<file path="src/rtl/pll_reset_sequencer.sv">
// ---------------------------------------------------------------------------
// pll_reset_sequencer
//
// Purpose:
//   Runs in the PLL output clock domain, directly after the PLL wrapper.
//   It synchronizes the asynchronous PLL lock flag and waits for lock to stay
//   up for a stability window. It then holds the J1 core in reset for a
//   fixed number of cycles and finally releases it. Any loss of lock puts
//   the core back into reset at once and restarts the whole sequence.
//
// Ports:
//   clk            in   PLL output clock (clkOut of the PLL wrapper)
//   reset          in   synchronous, active-high reset
//   isLocked       in   PLL lock flag, asynchronous to clk
//   coreReset      out  registered, active-high reset to the J1 core
//   isRunning      out  registered, 1 exactly while the FSM is in RUN
//   lockLossCount  out  saturating count of lock losses seen while in RUN
//
// Configuration macro:
//   PLL_RESET_LOSS_COUNT_EN
//     Defined:   the lock-loss counter is built.
//     Undefined: no counter logic is built, and lockLossCount is tied to 0.
//                The port list is the same in both builds.
//
// Handshake / debug notes:
//   There is no valid/ready handshake on this block. isLocked is a level
//   input that is sampled every clock. The FSM state is held in the
//   signal 'state' (type stateT), so checkers can bind to it.
// ---------------------------------------------------------------------------
module pll_reset_sequencer #(
    parameter int SYNC_STAGES        = 2,    // synchronizer depth, >= 2
    parameter int LOCK_STABLE_CYCLES = 1024, // lock stability window, >= 1
    parameter int RESET_HOLD_CYCLES  = 64,   // reset hold after qualification, >= 1
    parameter int CNT_WIDTH          = 16,   // phase counter width
    parameter int LOSS_CNT_WIDTH     = 8     // lock-loss counter width
) (
    input  logic                      clk,
    input  logic                      reset,
    input  logic                      isLocked,
    output logic                      coreReset,
    output logic                      isRunning,
    output logic [LOSS_CNT_WIDTH-1:0] lockLossCount
);

    // -----------------------------------------------------------------------
    // FSM state type
    // -----------------------------------------------------------------------
    typedef enum logic [1:0] {
        WAIT_LOCK = 2'd0,
        STABILIZE = 2'd1,
        HOLD      = 2'd2,
        RUN       = 2'd3
    } stateT;

    localparam logic [CNT_WIDTH-1:0] STABLE_LAST = CNT_WIDTH'(LOCK_STABLE_CYCLES - 1);
    localparam logic [CNT_WIDTH-1:0] HOLD_LAST   = CNT_WIDTH'(RESET_HOLD_CYCLES - 1);

    // -----------------------------------------------------------------------
    // Lock synchronizer
    //
    // syncChain[0] is the capture flop at the asynchronous pin. It is
    // followed by SYNC_STAGES resynchronizing stages. The FSM only sees the
    // last stage (lockSync). Nothing else in this block reads isLocked.
    // -----------------------------------------------------------------------
    logic [SYNC_STAGES:0] syncChain;
    logic                 lockSync;

    always_ff @(posedge clk) begin
        if (reset) begin
            syncChain <= '0;
        end else begin
            syncChain <= {syncChain[SYNC_STAGES-1:0], isLocked};
        end
    end

    assign lockSync = syncChain[SYNC_STAGES];

    // -----------------------------------------------------------------------
    // Next-state logic
    //
    // Lock loss is checked first in every state. This gives it priority
    // over counter completion in the same cycle.
    // -----------------------------------------------------------------------
    stateT                state;
    stateT                nextState;
    logic [CNT_WIDTH-1:0] cnt;
    logic [CNT_WIDTH-1:0] nextCnt;

    always_comb begin
        nextState = state;
        nextCnt   = cnt;
        case (state)
            WAIT_LOCK: begin
                if (lockSync) begin
                    nextState = STABILIZE;
                    nextCnt   = '0;
                end
            end
            STABILIZE: begin
                if (!lockSync) begin
                    nextState = WAIT_LOCK;
                end else if (cnt == STABLE_LAST) begin
                    nextState = HOLD;
                    nextCnt   = '0;
                end else begin
                    nextCnt = cnt + 1'b1;
                end
            end
            HOLD: begin
                if (!lockSync) begin
                    nextState = WAIT_LOCK;
                end else if (cnt == HOLD_LAST) begin
                    nextState = RUN;
                end else begin
                    nextCnt = cnt + 1'b1;
                end
            end
            RUN: begin
                if (!lockSync) begin
                    nextState = WAIT_LOCK;
                end
            end
            default: begin
                nextState = WAIT_LOCK;
                nextCnt   = '0;
            end
        endcase
    end

    // -----------------------------------------------------------------------
    // State register and registered outputs
    //
    // coreReset and isRunning are decoded from nextState and loaded on the
    // same edge as the state register. Each output is driven straight from
    // its own flop, so both are glitch-free. They always stay complementary.
    // -----------------------------------------------------------------------
    always_ff @(posedge clk) begin
        if (reset) begin
            state     <= WAIT_LOCK;
            cnt       <= '0;
            coreReset <= 1'b1;
            isRunning <= 1'b0;
        end else begin
            state     <= nextState;
            cnt       <= nextCnt;
            coreReset <= (nextState != RUN);
            isRunning <= (nextState == RUN);
        end
    end

    // -----------------------------------------------------------------------
    // Lock-loss counter (optional)
    //
    // Only a RUN -> WAIT_LOCK transition counts as a loss. A drop during
    // STABILIZE or HOLD just restarts qualification and is not counted.
    // The counter saturates at all-ones instead of wrapping to zero.
    // -----------------------------------------------------------------------
`ifdef PLL_RESET_LOSS_COUNT_EN
    logic                      lossEvent;
    logic [LOSS_CNT_WIDTH-1:0] lossCnt;

    assign lossEvent = (state == RUN) && (nextState == WAIT_LOCK);

    always_ff @(posedge clk) begin
        if (reset) begin
            lossCnt <= '0;
        end else if (lossEvent && (lossCnt != {LOSS_CNT_WIDTH{1'b1}})) begin
            lossCnt <= lossCnt + 1'b1;
        end
    end

    assign lockLossCount = lossCnt;
`else
    assign lockLossCount = '0;
`endif

endmodule

</file>
<file path="config.mk">
export PLATFORM = asap7
export DESIGN_NAME = pll_reset_sequencer
export DESIGN_NICKNAME = d
export VERILOG_FILES = /design/src/rtl/pll_reset_sequencer.sv
export SDC_FILE = /design/constraint.sdc
export NUM_CORES = 1
export LEC_CHECK = 0
export ABC_AREA = 1
export BUFFER_PORTS_ARGS = -buffer_cell BUFx2_ASAP7_75t_R
export CAP_MARGIN = 25
export CORE_MARGIN = 3
export CORE_UTILIZATION = 54
export CORNER = WC
export DETAILED_ROUTE_END_ITERATION = 8
export HOLD_SLACK_MARGIN = 8.0
export PLACE_DENSITY = 0.78
export SYNTH_ARGS = -nofsm -noshare
export SYNTH_HDL_FRONTEND = slang
export SYNTH_SLANG_ARGS = --single-unit
</file>
<file path="constraint.sdc">
# times in ps, capacitances in fF
create_clock -name clk -period 375 [get_ports clk]
set_input_delay 37.5 -clock clk [delete_from_list [all_inputs] [get_ports clk]]
set_output_delay 37.5 -clock clk [all_outputs]
set_load 0.5 [all_outputs]
</file>
<file path="asap7_excerpts/config.mk">
# Excerpt of asap7/config.mk
# A value set with ?= is a default, which the design's own settings replace.
export DONT_USE_CELLS          = *x1p*_ASAP7* *xp*_ASAP7*
export DONT_USE_CELLS          += SDF* ICG*
export PLACE_DENSITY ?= 0.60
export MIN_ROUTING_LAYER       ?= M2
export MIN_CLK_ROUTING_LAYER   ?= M4
export MAX_ROUTING_LAYER       ?= M7
</file>
<file path="asap7_excerpts/tech.lef">
# Excerpt of asap7/lef/asap7_tech_1x_201209.lef
LAYER M2
  TYPE ROUTING ;
  DIRECTION HORIZONTAL ;
  WIDTH 0.018 ;
  PITCH 0.045 0.036 ;
END M2
LAYER M3
  TYPE ROUTING ;
  DIRECTION VERTICAL ;
  PITCH 0.036 ;
  WIDTH 0.018 ;
END M3
LAYER M4
  TYPE ROUTING ;
  DIRECTION HORIZONTAL ;
  PITCH 0.048 ;
  WIDTH 0.024 ;
END M4
LAYER M5
  TYPE ROUTING ;
  DIRECTION VERTICAL ;
  PITCH 0.048 ;
  WIDTH 0.024 ;
END M5
LAYER M6
  TYPE ROUTING ;
  DIRECTION HORIZONTAL ;
  PITCH 0.064 ;
  WIDTH 0.032 ;
END M6
LAYER M7
  TYPE ROUTING ;
  DIRECTION VERTICAL ;
  PITCH 0.064 ;
  WIDTH 0.032 ;
  TYPE ROUTING ;
  DIRECTION VERTICAL ;
END M7
# Excerpt of asap7/lef/asap7sc7p5t_28_R_1x_220121a.lef
SITE asap7sc7p5t
  CLASS CORE ;
  SIZE 0.054 BY 0.270 ;
END asap7sc7p5t
</file>
<file path="asap7_excerpts/setRC.tcl">
# Excerpt of asap7/setRC.tcl
# Resistance in kohm and capacitance in fF, per um of wire. Final timing uses extracted values instead.
set_layer_rc -layer M2 -resistance 4.62311E-02 -capacitance 1.84542E-01
set_layer_rc -layer M3 -resistance 3.63251E-02 -capacitance 1.53955E-01
set_layer_rc -layer M4 -resistance 2.03083E-02 -capacitance 1.89434E-01
set_layer_rc -layer M5 -resistance 1.93005E-02 -capacitance 1.71593E-01
set_layer_rc -layer M6 -resistance 1.18619E-02 -capacitance 1.76146E-01
set_layer_rc -layer M7 -resistance 1.25311E-02 -capacitance 1.47030E-01
set_wire_rc -signal -resistance 3.23151E-02 -capacitance 1.73323E-01
set_wire_rc -clock -resistance 5.13971E-02 -capacitance 1.44549E-01
</file>
<file path="asap7_excerpts/cells.lib">
/* Excerpt of the cell library that the flow read, with its values unchanged. Cells: for some kinds
   of gate, the type with the most total area after synthesis (run 1). It also covers part of the
   worst setup path after layout (run 1). Some of that path's arcs have their delay table, with only
   the index points near the path's slews and loads. Where several tables fit an arc's edges, the
   slowest sets its delay; tables that set no delay on this path are left out. All files have the
   units and conditions of the first. Other cells, attributes and tables are omitted. */
/* asap7/lib/NLDM/asap7sc7p5t_AO_RVT_SS_nldm_211120.lib.gz */
library (asap7sc7p5t_AO_RVT_SS_nldm_211120) {
  delay_model : table_lookup;
  capacitive_load_unit (1,ff);
  leakage_power_unit : "1pW";
  time_unit : "1ps";
  voltage_unit : "1V";
  input_threshold_pct_fall : 50;
  input_threshold_pct_rise : 50;
  nom_temperature : 100;
  nom_voltage : 0.63;
  output_threshold_pct_fall : 50;
  output_threshold_pct_rise : 50;
  slew_lower_threshold_pct_fall : 10;
  slew_lower_threshold_pct_rise : 10;
  slew_upper_threshold_pct_fall : 90;
  slew_upper_threshold_pct_rise : 90;
  operating_conditions (PVT_0P63V_100C) {
    process : 1;
    temperature : 100;
    voltage : 0.63;
  }
  lu_table_template (delay_template_7x7_x1) {
    variable_1 : input_net_transition;
    variable_2 : total_output_net_capacitance;
  }
  cell (AOI21x1_ASAP7_75t_R) {
    area : 0.11664;
    leakage_power () {
      value : 1808.77;
    }
    pin (Y) {
      direction : output;
      function : "(!A1 * !B) + (!A2 * !B)";
      max_capacitance : 23.04;
      timing () {
        related_pin : "B";
        timing_sense : negative_unate;
        timing_type : combinational;
        when : "(A1 * !A2)";
        cell_rise (delay_template_7x7_x1) {
          index_1 ("10, 20, 40");
          index_2 ("0.72, 1.44");
          values ( \
            "16.4854, 21.2389", \
            "19.4792, 24.1901", \
            "24.5949, 30.3571" \
          );
        }
      }
    }
    pin (A1) {
      direction : input;
      capacitance : 1.02945;
    }
    pin (A2) {
      direction : input;
      capacitance : 0.885352;
    }
    pin (B) {
      direction : input;
      capacitance : 1.06635;
    }
  }
}
/* asap7/lib/NLDM/asap7sc7p5t_INVBUF_RVT_SS_nldm_220122.lib.gz */
library (asap7sc7p5t_INVBUF_RVT_SS_nldm_211120) {
  lu_table_template (delay_template_7x7_x1) {
    variable_1 : input_net_transition;
    variable_2 : total_output_net_capacitance;
  }
  cell (BUFx6f_ASAP7_75t_R) {
    area : 0.1458;
    pin (Y) {
      direction : output;
      function : "A";
      max_capacitance : 184.32;
      timing () {
        related_pin : "A";
        timing_sense : positive_unate;
        timing_type : combinational;
        cell_fall (delay_template_7x7_x1) {
          index_1 ("20, 40, 80");
          index_2 ("5.76, 11.52");
          values ( \
            "32.1925, 37.8381", \
            "39.0962, 44.7122", \
            "49.4843, 55.4354" \
          );
        }
      }
    }
    pin (A) {
      direction : input;
      capacitance : 1.11924;
    }
  }
}
/* asap7/lib/NLDM/asap7sc7p5t_OA_RVT_SS_nldm_211120.lib.gz */
library (asap7sc7p5t_OA_RVT_SS_nldm_211120) {
  lu_table_template (delay_template_7x7_x1) {
    variable_1 : input_net_transition;
    variable_2 : total_output_net_capacitance;
  }
  cell (OAI21x1_ASAP7_75t_R) {
    area : 0.11664;
    pin (Y) {
      direction : output;
      function : "(!A1 * !A2) + (!B)";
      max_capacitance : 46.08;
      timing () {
        related_pin : "A2";
        timing_sense : negative_unate;
        timing_type : combinational;
        cell_fall (delay_template_7x7_x1) {
          index_1 ("10, 20, 40");
          index_2 ("0.72, 1.44, 2.88, 5.76");
          values ( \
            "12.3579, 15.5577, 21.8697, 34.47", \
            "14.9205, 18.25, 24.5321, 37.1609", \
            "18.8855, 22.7291, 29.7873, 42.5537" \
          );
        }
      }
    }
    pin (A1) {
      direction : input;
      capacitance : 1.02824;
    }
    pin (A2) {
      direction : input;
      capacitance : 0.874367;
    }
    pin (B) {
      direction : input;
      capacitance : 1.16756;
    }
  }
}
/* asap7/lib/NLDM/asap7sc7p5t_SEQ_RVT_SS_nldm_220123.lib */
library (asap7sc7p5t_SEQ_RVT_SS_nldm_220123) {
  lu_table_template (delay_template_7x7) {
    variable_1 : input_net_transition;
    variable_2 : total_output_net_capacitance;
  }
  cell (DFFHQNx1_ASAP7_75t_R) {
    area : 0.2916;
    leakage_power () {
      value : 3148.24;
    }
    pin (QN) {
      direction : output;
      function : "IQN";
      max_capacitance : 46.08;
      timing () {
        related_pin : "CLK";
        timing_sense : non_unate;
        timing_type : rising_edge;
        cell_rise (delay_template_7x7) {
          index_1 ("40, 80");
          index_2 ("0.72, 1.44, 2.88");
          values ( \
            "81.1795, 88.81, 101.323", \
            "91.51, 99.1698, 111.686" \
          );
        }
      }
    }
    pin (CLK) {
      direction : input;
      capacitance : 0.446638;
    }
    pin (D) {
      direction : input;
      capacitance : 0.524726;
    }
    ff (IQN,IQNN) {
      clocked_on : "CLK";
      next_state : "!D";
    }
  }
}
/* asap7/lib/NLDM/asap7sc7p5t_SIMPLE_RVT_SS_nldm_211120.lib.gz */
library (asap7sc7p5t_SIMPLE_RVT_SS_nldm_211120) {
  lu_table_template (delay_template_7x7_x1) {
    variable_1 : input_net_transition;
    variable_2 : total_output_net_capacitance;
  }
  cell (NAND2x1_ASAP7_75t_R) {
    area : 0.08748;
    leakage_power () {
      value : 1019.9;
    }
    pin (Y) {
      direction : output;
      function : "(!A) + (!B)";
      max_capacitance : 46.08;
    }
    pin (A) {
      direction : input;
      capacitance : 0.924899;
    }
    pin (B) {
      direction : input;
      capacitance : 0.924444;
    }
  }
  cell (NAND2x2_ASAP7_75t_R) {
    area : 0.1458;
    pin (Y) {
      direction : output;
      function : "(!A) + (!B)";
      max_capacitance : 92.16;
      timing () {
        related_pin : "B";
        timing_sense : negative_unate;
        timing_type : combinational;
        cell_rise (delay_template_7x7_x1) {
          index_1 ("20, 40, 80");
          index_2 ("1.44, 2.88, 5.76");
          values ( \
            "17.7064, 22.496, 32.0957", \
            "23.2688, 29.5775, 39.4848", \
            "31.0298, 39.5017, 52.8463" \
          );
        }
      }
    }
    pin (A) {
      direction : input;
      capacitance : 1.79122;
    }
    pin (B) {
      direction : input;
      capacitance : 1.91095;
    }
  }
  cell (NOR2x1_ASAP7_75t_R) {
    area : 0.08748;
    leakage_power () {
      value : 1352.53;
    }
    pin (Y) {
      direction : output;
      function : "(!A * !B)";
      max_capacitance : 46.08;
    }
    pin (A) {
      direction : input;
      capacitance : 0.940205;
    }
    pin (B) {
      direction : input;
      capacitance : 0.955654;
    }
  }
  cell (NOR2x2_ASAP7_75t_R) {
    area : 0.1458;
    pin (Y) {
      direction : output;
      function : "(!A * !B)";
      max_capacitance : 92.16;
      timing () {
        related_pin : "B";
        timing_sense : negative_unate;
        timing_type : combinational;
        cell_rise (delay_template_7x7_x1) {
          index_1 ("20, 40");
          index_2 ("1.44, 2.88, 5.76");
          values ( \
            "16.6781, 21.4803, 30.8185", \
            "20.7427, 27.0768, 37.1449" \
          );
        }
        cell_fall (delay_template_7x7_x1) {
          index_1 ("40, 80, 160");
          index_2 ("1.44, 2.88, 5.76, 11.52, 23.04");
          values ( \
            "20.764, 25.9905, 34.0992, 48.1849, 76.2921", \
            "28.0662, 35.3628, 46.5631, 63.4651, 91.5749", \
            "38.5984, 48.7032, 64.3616, 87.7314, 122.444" \
          );
        }
      }
    }
    pin (A) {
      direction : input;
      capacitance : 1.81013;
    }
    pin (B) {
      direction : input;
      capacitance : 1.92722;
    }
  }
}
</file>
Cells and area after synthesis (run 1), for the excerpt's cell types:

Cells by type
* DFFHQNx1: number 23, area 6.707 um^2
* NOR2x1: number 35, area 3.062 um^2
* AOI21x1: number 15, area 1.750 um^2
* NAND2x1: number 19, area 1.662 um^2
* OAI21x1: number 12, area 1.400 um^2
* BUFx6f: number 6, area 0.875 um^2
* NOR2x2: number 6, area 0.875 um^2
* NAND2x2: number 2, area 0.292 um^2
* other types (13): number 64, area 5.103 um^2
* total: number 182, area 21.724 um^2

Cell delays on the worst setup path of the routed design (run 1):

Extracted parasitics: loads include the wires, and delays are computed at the effective capacitance, not at the whole load.

* path kind: register to register
* launch clock arrival: 75.2 ps

Arcs
* DFFHQNx1: pins CLK->QN, transitions rise->rise, input wire delay 0.0 ps, slew at the input 65.8 ps, load capacitance 2.64 fF, cell delay 105.8 ps, arrival at the output 181.0 ps
* NOR2x2: pins B->Y, transitions rise->fall, input wire delay 0.2 ps, slew at the input 56.1 ps, load capacitance 2.63 fF, cell delay 28.6 ps, arrival at the output 209.8 ps
* NAND2x2: pins B->Y, transitions fall->rise, input wire delay 0.2 ps, slew at the input 29.9 ps, load capacitance 4.28 fF, cell delay 30.6 ps, arrival at the output 240.6 ps
* NOR2x2: pins B->Y, transitions rise->fall, input wire delay 0.5 ps, slew at the input 43.5 ps, load capacitance 6.06 fF, cell delay 35.5 ps, arrival at the output 276.6 ps
* NAND2x2: pins B->Y, transitions fall->rise, input wire delay 0.8 ps, slew at the input 42.4 ps, load capacitance 1.58 fF, cell delay 24.3 ps, arrival at the output 301.8 ps
* OAI21x1: pins A1->Y, transitions rise->fall, input wire delay 0.1 ps, slew at the input 32.7 ps, load capacitance 3.13 fF, cell delay 28.5 ps, arrival at the output 330.4 ps
* BUFx6f: pins A->Y, transitions fall->fall, input wire delay 0.4 ps, slew at the input 41.0 ps, load capacitance 7.96 fF, cell delay 40.9 ps, arrival at the output 371.6 ps
* AOI21x1: pins B->Y, transitions fall->rise, input wire delay 1.6 ps, slew at the input 22.9 ps, load capacitance 1.02 fF, cell delay 22.2 ps, arrival at the output 395.5 ps
* OAI21x1: pins A2->Y, transitions rise->fall, input wire delay 0.1 ps, slew at the input 30.1 ps, load capacitance 1.95 fF, cell delay 22.8 ps, arrival at the output 418.4 ps
* NOR2x2: pins B->Y, transitions fall->rise, input wire delay 0.1 ps, slew at the input 36.8 ps, load capacitance 0.58 fF, cell delay 16.5 ps, arrival at the output 434.9 ps

* arrival time: 435.0 ps
* data required time: 428.9 ps
* setup slack: -6.1 ps

==> impl_metrics.json, run 1 <==
{
  "dp_hpwl_um": 288,
  "drc": 0,
  "required_ps": 429,
  "drv_slew": 0,
  "die_y_um": 12.3,
  "hold_path_class": "input port to flip-flop",
  "post-route-period-util_pct": 102,
  "arrival_ps": 435,
  "routed_wl_um": 391,
  "globalRouteTotalUtil_pct": 3.04,
  "h-tree-depth": 1,
  "dp.cells": 256,
  "worst_slack_ps": -6.08,
  "finalPower_mw": 0.101,
  "cts_buffers": 3,
  "final-instance-count-excl-fill": 272,
  "wl_per_cell_um": 1.44,
  "antennaDiodeCount": 0,
  "fin_crit_ps": 381,
  "die_w_um": 12.3,
  "dieArea_um2": 152,
  "cts.sinks": 23,
  "hold_ws_ps": 24.8,
  "syn_to_final_growth_pct": 22.7,
  "multiInputGateArea_um2": 12.7,
  "path_clk_slew_ps": 66,
  "finalClockSkew_ps": 7.86,
  "gp_congestion": 0.470,
  "grt_pass1_vias": 1445,
  "port_buffers": 4,
  "grt_max_degree": 22,
  "root_buffer": "BUFx2",
  "tns_ps": -19.4,
  "worstMarginPinSlew_ps": 80.1,
  "ys_seq_area_share_pct": 30.9,
  "failed_checks": "negative setup slack",
  "fill_cells": 187,
  "critPathKind": "flip-flop to flip-flop",
  "crit_fanout": 7,
  "syn_inst": 182,
  "rows": 22,
  "cts_tree": "done",
  "setup_viol": 9,
  "final_core_util_pct": 71.0,
  "synth-seq-cells": 23,
  "start_util_pct": 57.9,
  "drive_above_1_share_pct": 38.2,
  "synth-main-ff-cell": "DFFHQNx1",
  "p_leak_nw": 362,
  "maxCapViolations": 0,
  "cts_buffer_depth": 2,
  "layout.nets": 232,
  "clock_latency_ps": 75,
  "regArea_um2": 6.71,
  "synth-async-reset-ratio_pct": 0,
  "rsz0062_at_grt": "true",
  "yosys.cell_types.count": 21,
  "avgSynthCellArea_um2": 0.119,
  "drtAntennaViolNets": 0,
  "firstDrtPassIters": 4,
  "dr_total_vias": 1451,
  "drt_iter0_drc": 13,
  "fmax_ghz": 2.62,
  "status": "finished, violations left",
  "syn-cell-area_um2": 21.7,
  "cp-end-kind": "flip-flop",
  "hold_violations": 0,
  "grt_pass1_wl_um": 612,
  "overflow": 0,
  "ys.warnings.count": 1,
  "max_slew_margin_pct": 75.0,
  "critPathLaunchType": "flip-flop",
  "powerDensity_nw_per_um2": 3800,
  "ioPinCount": 13,
  "core-area_um2": 37.5,
  "peakVddDrop_v": 0.00181,
  "via_per_inst": 5.33
}
==> critical path, stage by stage, from the launching register on <==
cell	delay (ps)
DFFHQNx1	106
NOR2x2	29
NAND2x2	31
NOR2x2	36
NAND2x2	24
OAI21x1	29
BUFx6f	41
AOI21x1	22
OAI21x1	23
NOR2x2	16
==> registers in the layout, indices dropped and copies added (netlist names) <==
| name | count |
|---|---|
| syncChain | 3 |
| coreReset | 1 |
| state | 2 |
| isRunning | 1 |
| cnt | 16 |
==> power breakdown <==
part           switching (mW)  internal [mW]  total, mW  leakage (nW)
registers            0.000458         0.0574     0.0579          59.3
logic                 0.00546        0.00408    0.00984           295
clock network          0.0184         0.0153     0.0336          7.07
total                  0.0243         0.0768      0.101           362
==> what timing repair did <==
item	CTS	global route
endpoints found under the hold margin	7	0
resized for setup	3	10
pin swaps	1	3
setup buffers	1	5
hold buffers	4	0
endpoints found under the setup margin	15	17
cloned	0	2
==> cells by family after synthesis <==
kind of cell | count (synthesis) | synth area share, %
AOI/OAI and AO/OA | 34 | 17.5
xor gates and xnor gates | 6 | 4.43
buffers and inverters | 40 | 11.9
DFF | 23 | 30.9
other | 1 | 0.201
and+or+nand+nor | 78 | 35.0
==> cells in the mapped netlist (2+ instances only) <==
cell type	n	area, µm²
NOR2x1	35	3.06
INVx1	26	1.14
DFFHQNx1	23	6.71
NAND2x1	19	1.66
AOI21x1	15	1.75
OAI21x1	12	1.40
BUFx2	8	0.583
AND2x2	7	0.612
BUFx6f	6	0.875
NOR2x2	6	0.875
AO21x1	4	0.350
XOR2x2	4	0.642
OA21x2	3	0.306
OR2x2	3	0.262
NAND2x2	2	0.292
NAND3x1	2	0.321
NOR3x1	2	0.321
XNOR2x2	2	0.321
==> cells in the final DEF, fill, tap and decap left out <==
master | netlist | routed
AND3x1 | 1 | 1
BUFx2 | 8 | 44
BUFx10 | 0 | 2
XOR2x2 | 4 | 4
BUFx3 | 0 | 3
NAND2x1 | 19 | 19
XNOR2x2 | 2 | 2
NOR2x1 | 35 | 32
NAND2x2 | 2 | 2
NAND3x1 | 2 | 1
OR2x2 | 3 | 3
TIELOx1 | 1 | 8
NOR2x2 | 6 | 9
AND2x2 | 7 | 7
OA21x2 | 3 | 3
AO21x1 | 4 | 4
NAND3x2 | 0 | 1
INVx1 | 26 | 24
DFFHQNx1 | 23 | 23
OAI21x1 | 12 | 12
BUFx6f | 6 | 4
AOI21x1 | 15 | 15
NOR3x1 | 2 | 2
INVx2 | 0 | 2
AND4x2 | 1 | 1
==> metrics by stage <==
| step | worst slack [ps] | instance area [µm²] |
|---|---|---|
| after global placement | 5.40 | 24.8 |
| after detailed placement | -1.44 | 24.8 |
| after floorplan | -28.5 | 22.0 |
| after CTS | -0.910 | 25.7 |
| after global routing | -18.1 | 26.7 |
| final | -6.08 | 26.7 |
==> path summary, 6_finish.rpt <==
kind / cells after the start / end / slack, ps / from
worst min-delay path: 4 / cnt[7]$_SDFFE_PP0P_ / 25 / reset
worst max-delay path: 9 / cnt[15]$_SDFFE_PP0P_ / -6 / cnt[0]$_SDFFE_PP0P_
worst min register to register: 1 / syncChain[2]$_SDFF_PP0_ / 72 / syncChain[1]$_SDFF_PP0_
worst max register to register: 9 / cnt[15]$_SDFFE_PP0P_ / -6 / cnt[0]$_SDFFE_PP0P_
==> final cells by class <==
cell class	instances	area share, %
multi-input combinational	118	47.6
sequential	23	25.2
timing repair buffer	49	15.2
tap	44	4.81
inverter	26	4.38
clock buffer	4	1.59
tie	8	1.31
==> per-layer routing <==
metal	vias up	wire length, µm	part of all wire, %	track usage, %
M6	0	0	0	0
M3	58	194	50	6.21
M2	756	156	40	6.49
M4	9	35	9.0	1.39
M1	628	-	-	-
M7	-	0	0	0
M5	0	4	1.0	0.561
(Power assumes the default switching activity.)
==> run 2: changes to the inputs <==
Settings changed: ABC_CLOCK_PERIOD_IN_PS set to 375, CORE_ASPECT_RATIO set to 1.1.
==> run 2 against run 1 <==
Combinational power decreased by 6.2%; clock power about the same; highest routed layer unchanged; via count unchanged; sequential share of layout area increased by 0.74 points; global-route usage decreased by 0.065 points; sequential power about the same; the run still ends with negative setup slack unresolved.
==> impl_metrics.json, run 2 (synthesis gave the netlist of run 1 again) <==
{
  "hold_path_class": "input port to flip-flop",
  "post-route-period-util_pct": 100,
  "cp-end-kind": "flip-flop",
  "arrival_ps": 428,
  "worst_slack_ps": -0.261,
  "reg2reg_from": "cnt[1]$_SDFFE_PP0P_",
  "whs_path_depth": 3,
  "layout_commonest_cell": "BUFx2",
  "fmax_ghz": 2.66,
  "drtAntennaViolNets": 0,
  "grt_pass1_vias": 1423,
  "maxCapViolations": 0,
  "firstDrtPassIters": 3,
  "globalRouteTotalUtil_pct": 2.97,
  "worstMarginPinSlew_ps": 85.9,
  "peakVddDrop_v": 0.00192,
  "dr_total_vias": 1451,
  "wl_per_cell_um": 1.36,
  "r2r_end": "cnt[4]$_SDFFE_PP0P_",
  "drive_above_1_share_pct": 34.4,
  "power_switching_mw": 0.0237,
  "min_from": "reset",
  "fill_cells": 202,
  "drc": 0,
  "failed_checks": "negative setup slack",
  "dp.cells": 257,
  "fin_crit_ps": 375,
  "finalClockSkew_ps": 7.56,
  "drv_slew": 0,
  "regMostFlops": "cnt",
  "status": "finished, violations left",
  "gp_congestion": 0.475,
  "syn_to_final_growth_pct": 19.2,
  "h-tree-depth": 1,
  "routed_wl_um": 363,
  "cts_buffers": 3,
  "critPathLaunchType": "flip-flop",
  "p_leak_nw": 339,
  "clock_latency_ps": 74,
  "slowest_delay_ps": 104,
  "layout.nets": 225,
  "core-area_um2": 37.2,
  "seq_power_share_pct": 57.6,
  "powerDensity_nw_per_um2": 3880,
  "rrSetupSlack_ps": -0.3,
  "path_clk_slew_ps": 65,
  "cp_slowest_cell": "DFFHQNx1",
  "top_regs": "cnt: 16 flops, syncChain: 3 flops, state: 2 flops",
  "overflow": 0,
  "cp_cell_sequence": "NOR2x2 > NAND2x2 > NOR2x2 > NAND2x2 > OAI21x1 > BUFx3 > NOR2x1 > NAND2x1 > AOI21x1",
  "critPathKind": "flip-flop to flip-flop",
  "start_util_pct": 58.4,
  "p_sw_share_pct": 23.6,
  "hold_ws_ps": 18.9,
  "max_slew_margin_pct": 73.1,
  "setup_viol": 1,
  "holdPathEnd": "cnt[5]$_SDFFE_PP0P_",
  "dp_slack_ps": 4.64,
  "drt_iter0_drc": 27,
  "crit_fanout": 7,
  "largest_reg_flops": 16,
  "cts_buffer_depth": 2,
  "via_per_inst": 5.43,
  "grt_pass1_wl_um": 615,
  "mostFrequentLayoutCells": "BUFx2, NOR2x1, INVx1",
  "worst-r2r-cell-count": 9,
  "root_buffer": "BUFx2",
  "rsz0062_at_grt": "true",
  "rows": 23,
  "antennaDiodeCount": 0,
  "port_buffers": 4,
  "final_core_util_pct": 69.6,
  "pwr-share-comb_pct": 9.2,
  "die_y_um": 12.7,
  "p_clk_share_pct": 33.2,
  "cts_tree": "done",
  "dieArea_um2": 152,
  "dp_hpwl_um": 293,
  "die_w_um": 12.0,
  "hold_violations": 0,
  "ioPinCount": 13,
  "cts.sinks": 23,
  "grt_max_degree": 22,
  "intPower_mw": 0.0764,
  "required_ps": 428,
  "final-instance-count-excl-fill": 267
}
-- run 2: metal layers --
layer,up-vias,wire (µm),GRT usage (%)
M1,614,-,-
M2,774,144,6.31
M3,51,191,6.27
M4,12,16,0.846
M5,0,11,0.837
M6,0,0,0
M7,-,0,0
-- run 2: how the worst max path moves through the flow --
| stage | from | to | slack (ps) | cells after the start |
|---|---|---|---|---|
| global placement | cnt[7]$_SDFFE_PP0P_ | cnt[15]$_SDFFE_PP0P_ | 4 | 8 |
| floorplan | cnt[0]$_SDFFE_PP0P_ | cnt[15]$_SDFFE_PP0P_ | -29 | 9 |
| global route | cnt[5]$_SDFFE_PP0P_ | cnt[8]$_SDFFE_PP0P_ | -17 | 9 |
| CTS | cnt[7]$_SDFFE_PP0P_ | cnt[15]$_SDFFE_PP0P_ | -1 | 9 |
| detailed placement | cnt[6]$_SDFFE_PP0P_ | cnt[15]$_SDFFE_PP0P_ | 5 | 8 |
| finish | cnt[1]$_SDFFE_PP0P_ | cnt[4]$_SDFFE_PP0P_ | -0.3 | 9 |
-- run 2: worst max-delay path: cells and delay by family, from the launching register on --
kind / cells / cell delay, ps
buffers and inverters: 1 / 48
and+or+nand+nor: 6 / 158
AOI/OAI and AO/OA: 2 / 43
DFF: 1 / 104
-- run 2: power groups by stage --
stage | Clock [mW] | Sequential [mW] | Combinational (mW)
after floorplan | 0 | 0.0604 | 0.00854
after detailed placement | 0 | 0.0604 | 0.00836
final | 0.0333 | 0.0579 | 0.00923
after global routing | 0.0356 | 0.0580 | 0.00980
after global placement | 0 | 0.0603 | 0.00825
after CTS | 0.0333 | 0.0579 | 0.00886
-- run 2: cell type report --
class | count | area [µm²] | share of cell area (%)
tie | 8 | 0.350 | 1.35
clock buffer | 4 | 0.423 | 1.63
inverter | 26 | 1.15 | 4.45
sequential | 23 | 6.71 | 25.9
timing repair buffer | 42 | 3.41 | 13.2
tap | 46 | 1.34 | 5.18
multi-input combinational | 118 | 12.5 | 48.3
-- run 2: timing repair --
item / in CTS / in global routing
endpoints found under the setup margin: 3 / 17
endpoints found under the hold margin: 7 / 1
cloned: 0 / 1
pin swaps: 1 / 2
resized for setup: 2 / 2
setup buffers: 2 / 0
hold buffers: 2 / 1
-- run 2: metrics by stage --
step           total power [mW]  cell area (µm²)  TNS (ps)
2_1_floorplan            0.0690             22.0      -251
3_3_place_gp             0.0686             24.8         0
3_5_place_dp             0.0687             24.8         0
4_1_cts                   0.100             25.7     -1.59
5_1_grt                   0.103             25.9      -181
6_report                  0.100             25.9    -0.261
==> run 3: changes to the inputs <==
Settings changed: ABC_CLOCK_PERIOD_IN_PS 375 to 470, CORE_UTILIZATION 54 to 64, PLACE_DENSITY 0.78 to 0.86.
Clock period 375 ps to 470 ps, I/O delays scaled along.
==> run 3 against run 2 <==
The flow now finishes without violations; sequential cell count unchanged; maximum frequency decreased by 15%; design area decreased by 10%; critical path depth increased by 1; non-clock buffer count decreased by 30; wire length decreased by 12%; sequential power decreased by 20%; utilization increased by 4.7 points; clock skew decreased by 0.54 ps; worst hold slack got worse by 0.84 ps; global-route usage about the same; largest cell class unchanged; highest routed layer unchanged.
==> impl_metrics.json, run 3 (synthesis gave the netlist of run 1 again) <==
{
  "critPathKind": "flip-flop to flip-flop",
  "top_regs": "cnt: 16 flops, syncChain: 3 flops, state: 2 flops",
  "p_leak_nw": 275,
  "final_core_util_pct": 74.2,
  "regArea_um2": 6.71,
  "wl_m4_um": 21,
  "required_ps": 529,
  "cts_tree": "done",
  "largest_reg_flops": 16,
  "dr_total_vias": 1292,
  "h-tree-depth": 1,
  "port_buffers": 4,
  "peakVddDrop_v": 0.00241,
  "cp-end-kind": "flip-flop",
  "die_w_um": 11.6,
  "fill_cells": 151,
  "busiest_layer": "M2",
  "regMostFlops": "cnt",
  "drtAntennaViolNets": 0,
  "syn_to_final_growth_pct": 6.71,
  "drive_above_1_share_pct": 23.0,
  "p_clk_share_pct": 33.5,
  "die_y_um": 12.1,
  "fmax_ghz": 2.27,
  "drt_iter0_drc": 10,
  "status": "complete, no violations",
  "reg2reg_from": "cnt[0]$_SDFFE_PP0P_",
  "ioPinCount": 13,
  "gp_congestion": 0.476,
  "m4_usage_pct": 1.18,
  "crit_fanout": 7,
  "antennaDiodeCount": 0,
  "wl_m3_um": 167,
  "grt_util_m2_pct": 6.21,
  "tns_ps": 0,
  "drc": 0,
  "hold_ws_ps": 18.1,
  "layout_commonest_cell": "NOR2x1",
  "cts_buffers": 3,
  "dieArea_um2": 140,
  "root_buffer": "BUFx2",
  "dp_hpwl_um": 253,
  "hold_path_class": "input port to flip-flop",
  "fin_crit_ps": 441,
  "overflow": 0,
  "final-instance-count-excl-fill": 233,
  "wl_m2_um": 124,
  "routed_wl_um": 320,
  "powerDensity_nw_per_um2": 3420,
  "drv_slew": 0,
  "layout.nets": 195,
  "grt_use_m3_pct": 6.10,
  "grt_pass1_wl_um": 561,
  "max_slew_margin_pct": 32.0,
  "seq_power_share_pct": 58.4,
  "power_switching_mw": 0.0186,
  "via_per_inst": 5.55,
  "hold_violations": 0,
  "cp-startpoint": "cnt[0]$_SDFFE_PP0P_",
  "intPower_mw": 0.0604,
  "start_util_pct": 69.6,
  "finalClockSkew_ps": 7.02,
  "cts.sinks": 23,
  "pwr-share-comb_pct": 8.0,
  "grt_max_degree": 22,
  "firstDrtPassIters": 2,
  "multiInputGateArea_um2": 12.4,
  "min_from": "isLocked",
  "clock_latency_ps": 74,
  "arrival_ps": 500,
  "rsz0062_at_grt": "false",
  "p_sw_share_pct": 23.5,
  "mostFrequentLayoutCells": "NOR2x1, INVx1, DFFHQNx1",
  "globalRouteTotalUtil_pct": 2.99,
  "wl_per_cell_um": 1.37,
  "setup_viol": 0,
  "worstMarginPinSlew_ps": 218,
  "cts_buffer_depth": 2,
  "critPathLaunchType": "flip-flop",
  "grt_pass1_vias": 1239,
  "maxCapViolations": 0,
  "post-route-period-util_pct": 93.8,
  "rows": 21,
  "core-area_um2": 31.2,
  "dp.cells": 224,
  "path_clk_slew_ps": 64
}
[run 3: cell count changes in the layout (fill, tap and decap cells not counted), sizes merged]
cell,change
BUF,-30
[run 3: path summary, 6_finish.rpt]
kind,endpoint,slack (ps),cells past startpoint
max,cnt[15]$_SDFFE_PP0P_,29,10
min,syncChain[0]$_SDFF_PP0_,18,3
max reg2reg,cnt[15]$_SDFFE_PP0P_,29,10
min reg2reg,syncChain[1]$_SDFF_PP0_,71,1
[run 3: cell type report]
cell class | instances | share of cell area (%)
Multi-Input combinational cell | 118 | 53.4
Sequential cell | 23 | 28.9
Tap cell | 42 | 5.28
Inverter | 26 | 4.91
Timing Repair Buffer | 12 | 4.15
Clock buffer | 4 | 1.82
Tie cell | 8 | 1.51
[run 3: stage by stage]
step	power (mW)	setup WS [ps]	instance area, µm²
floorplan	0.0551	62.1	22.0
global placement	0.0541	15.8	22.3
detailed placement	0.0542	9.47	22.3
CTS	0.0792	3.11	22.9
global route	0.0814	6.65	23.2
finish	0.0793	29.3	23.2
[run 3: power by group through the flow]
stage          Combinational [mW]  Clock (mW)  Sequential (mW)
2_1_floorplan             0.00687           0           0.0482
3_3_place_gp              0.00588           0           0.0483
3_5_place_dp              0.00595           0           0.0483
4_1_cts                   0.00618      0.0267           0.0463
5_1_grt                   0.00678      0.0282           0.0464
6_report                  0.00636      0.0266           0.0463
[run 3: what timing repair did]
item	in CTS	in global routing
setup endpoints to repair	0	16
hold buffers	2	0
setup buffers	0	3
endpoints found under the hold margin	7	0
gates resized for setup	0	1
[run 3: worst max-delay path, cell delays in order (launching register included)]
cell	delay, ps
DFFHQNx1	112
NOR2x2	34
NAND2x2	30
INVx1	22
NAND2x1	17
OAI21x1	29
AOI21x1	24
INVx1	44
BUFx2	64
OAI21x1	28
NOR2x2	19
[run 3: routing by layer]
metal	vias up	part of all wire, %
M1	555	-
M5	0	2.2
M2	693	39
M4	10	6.6
M3	34	52
M7	-	0
M6	0	0
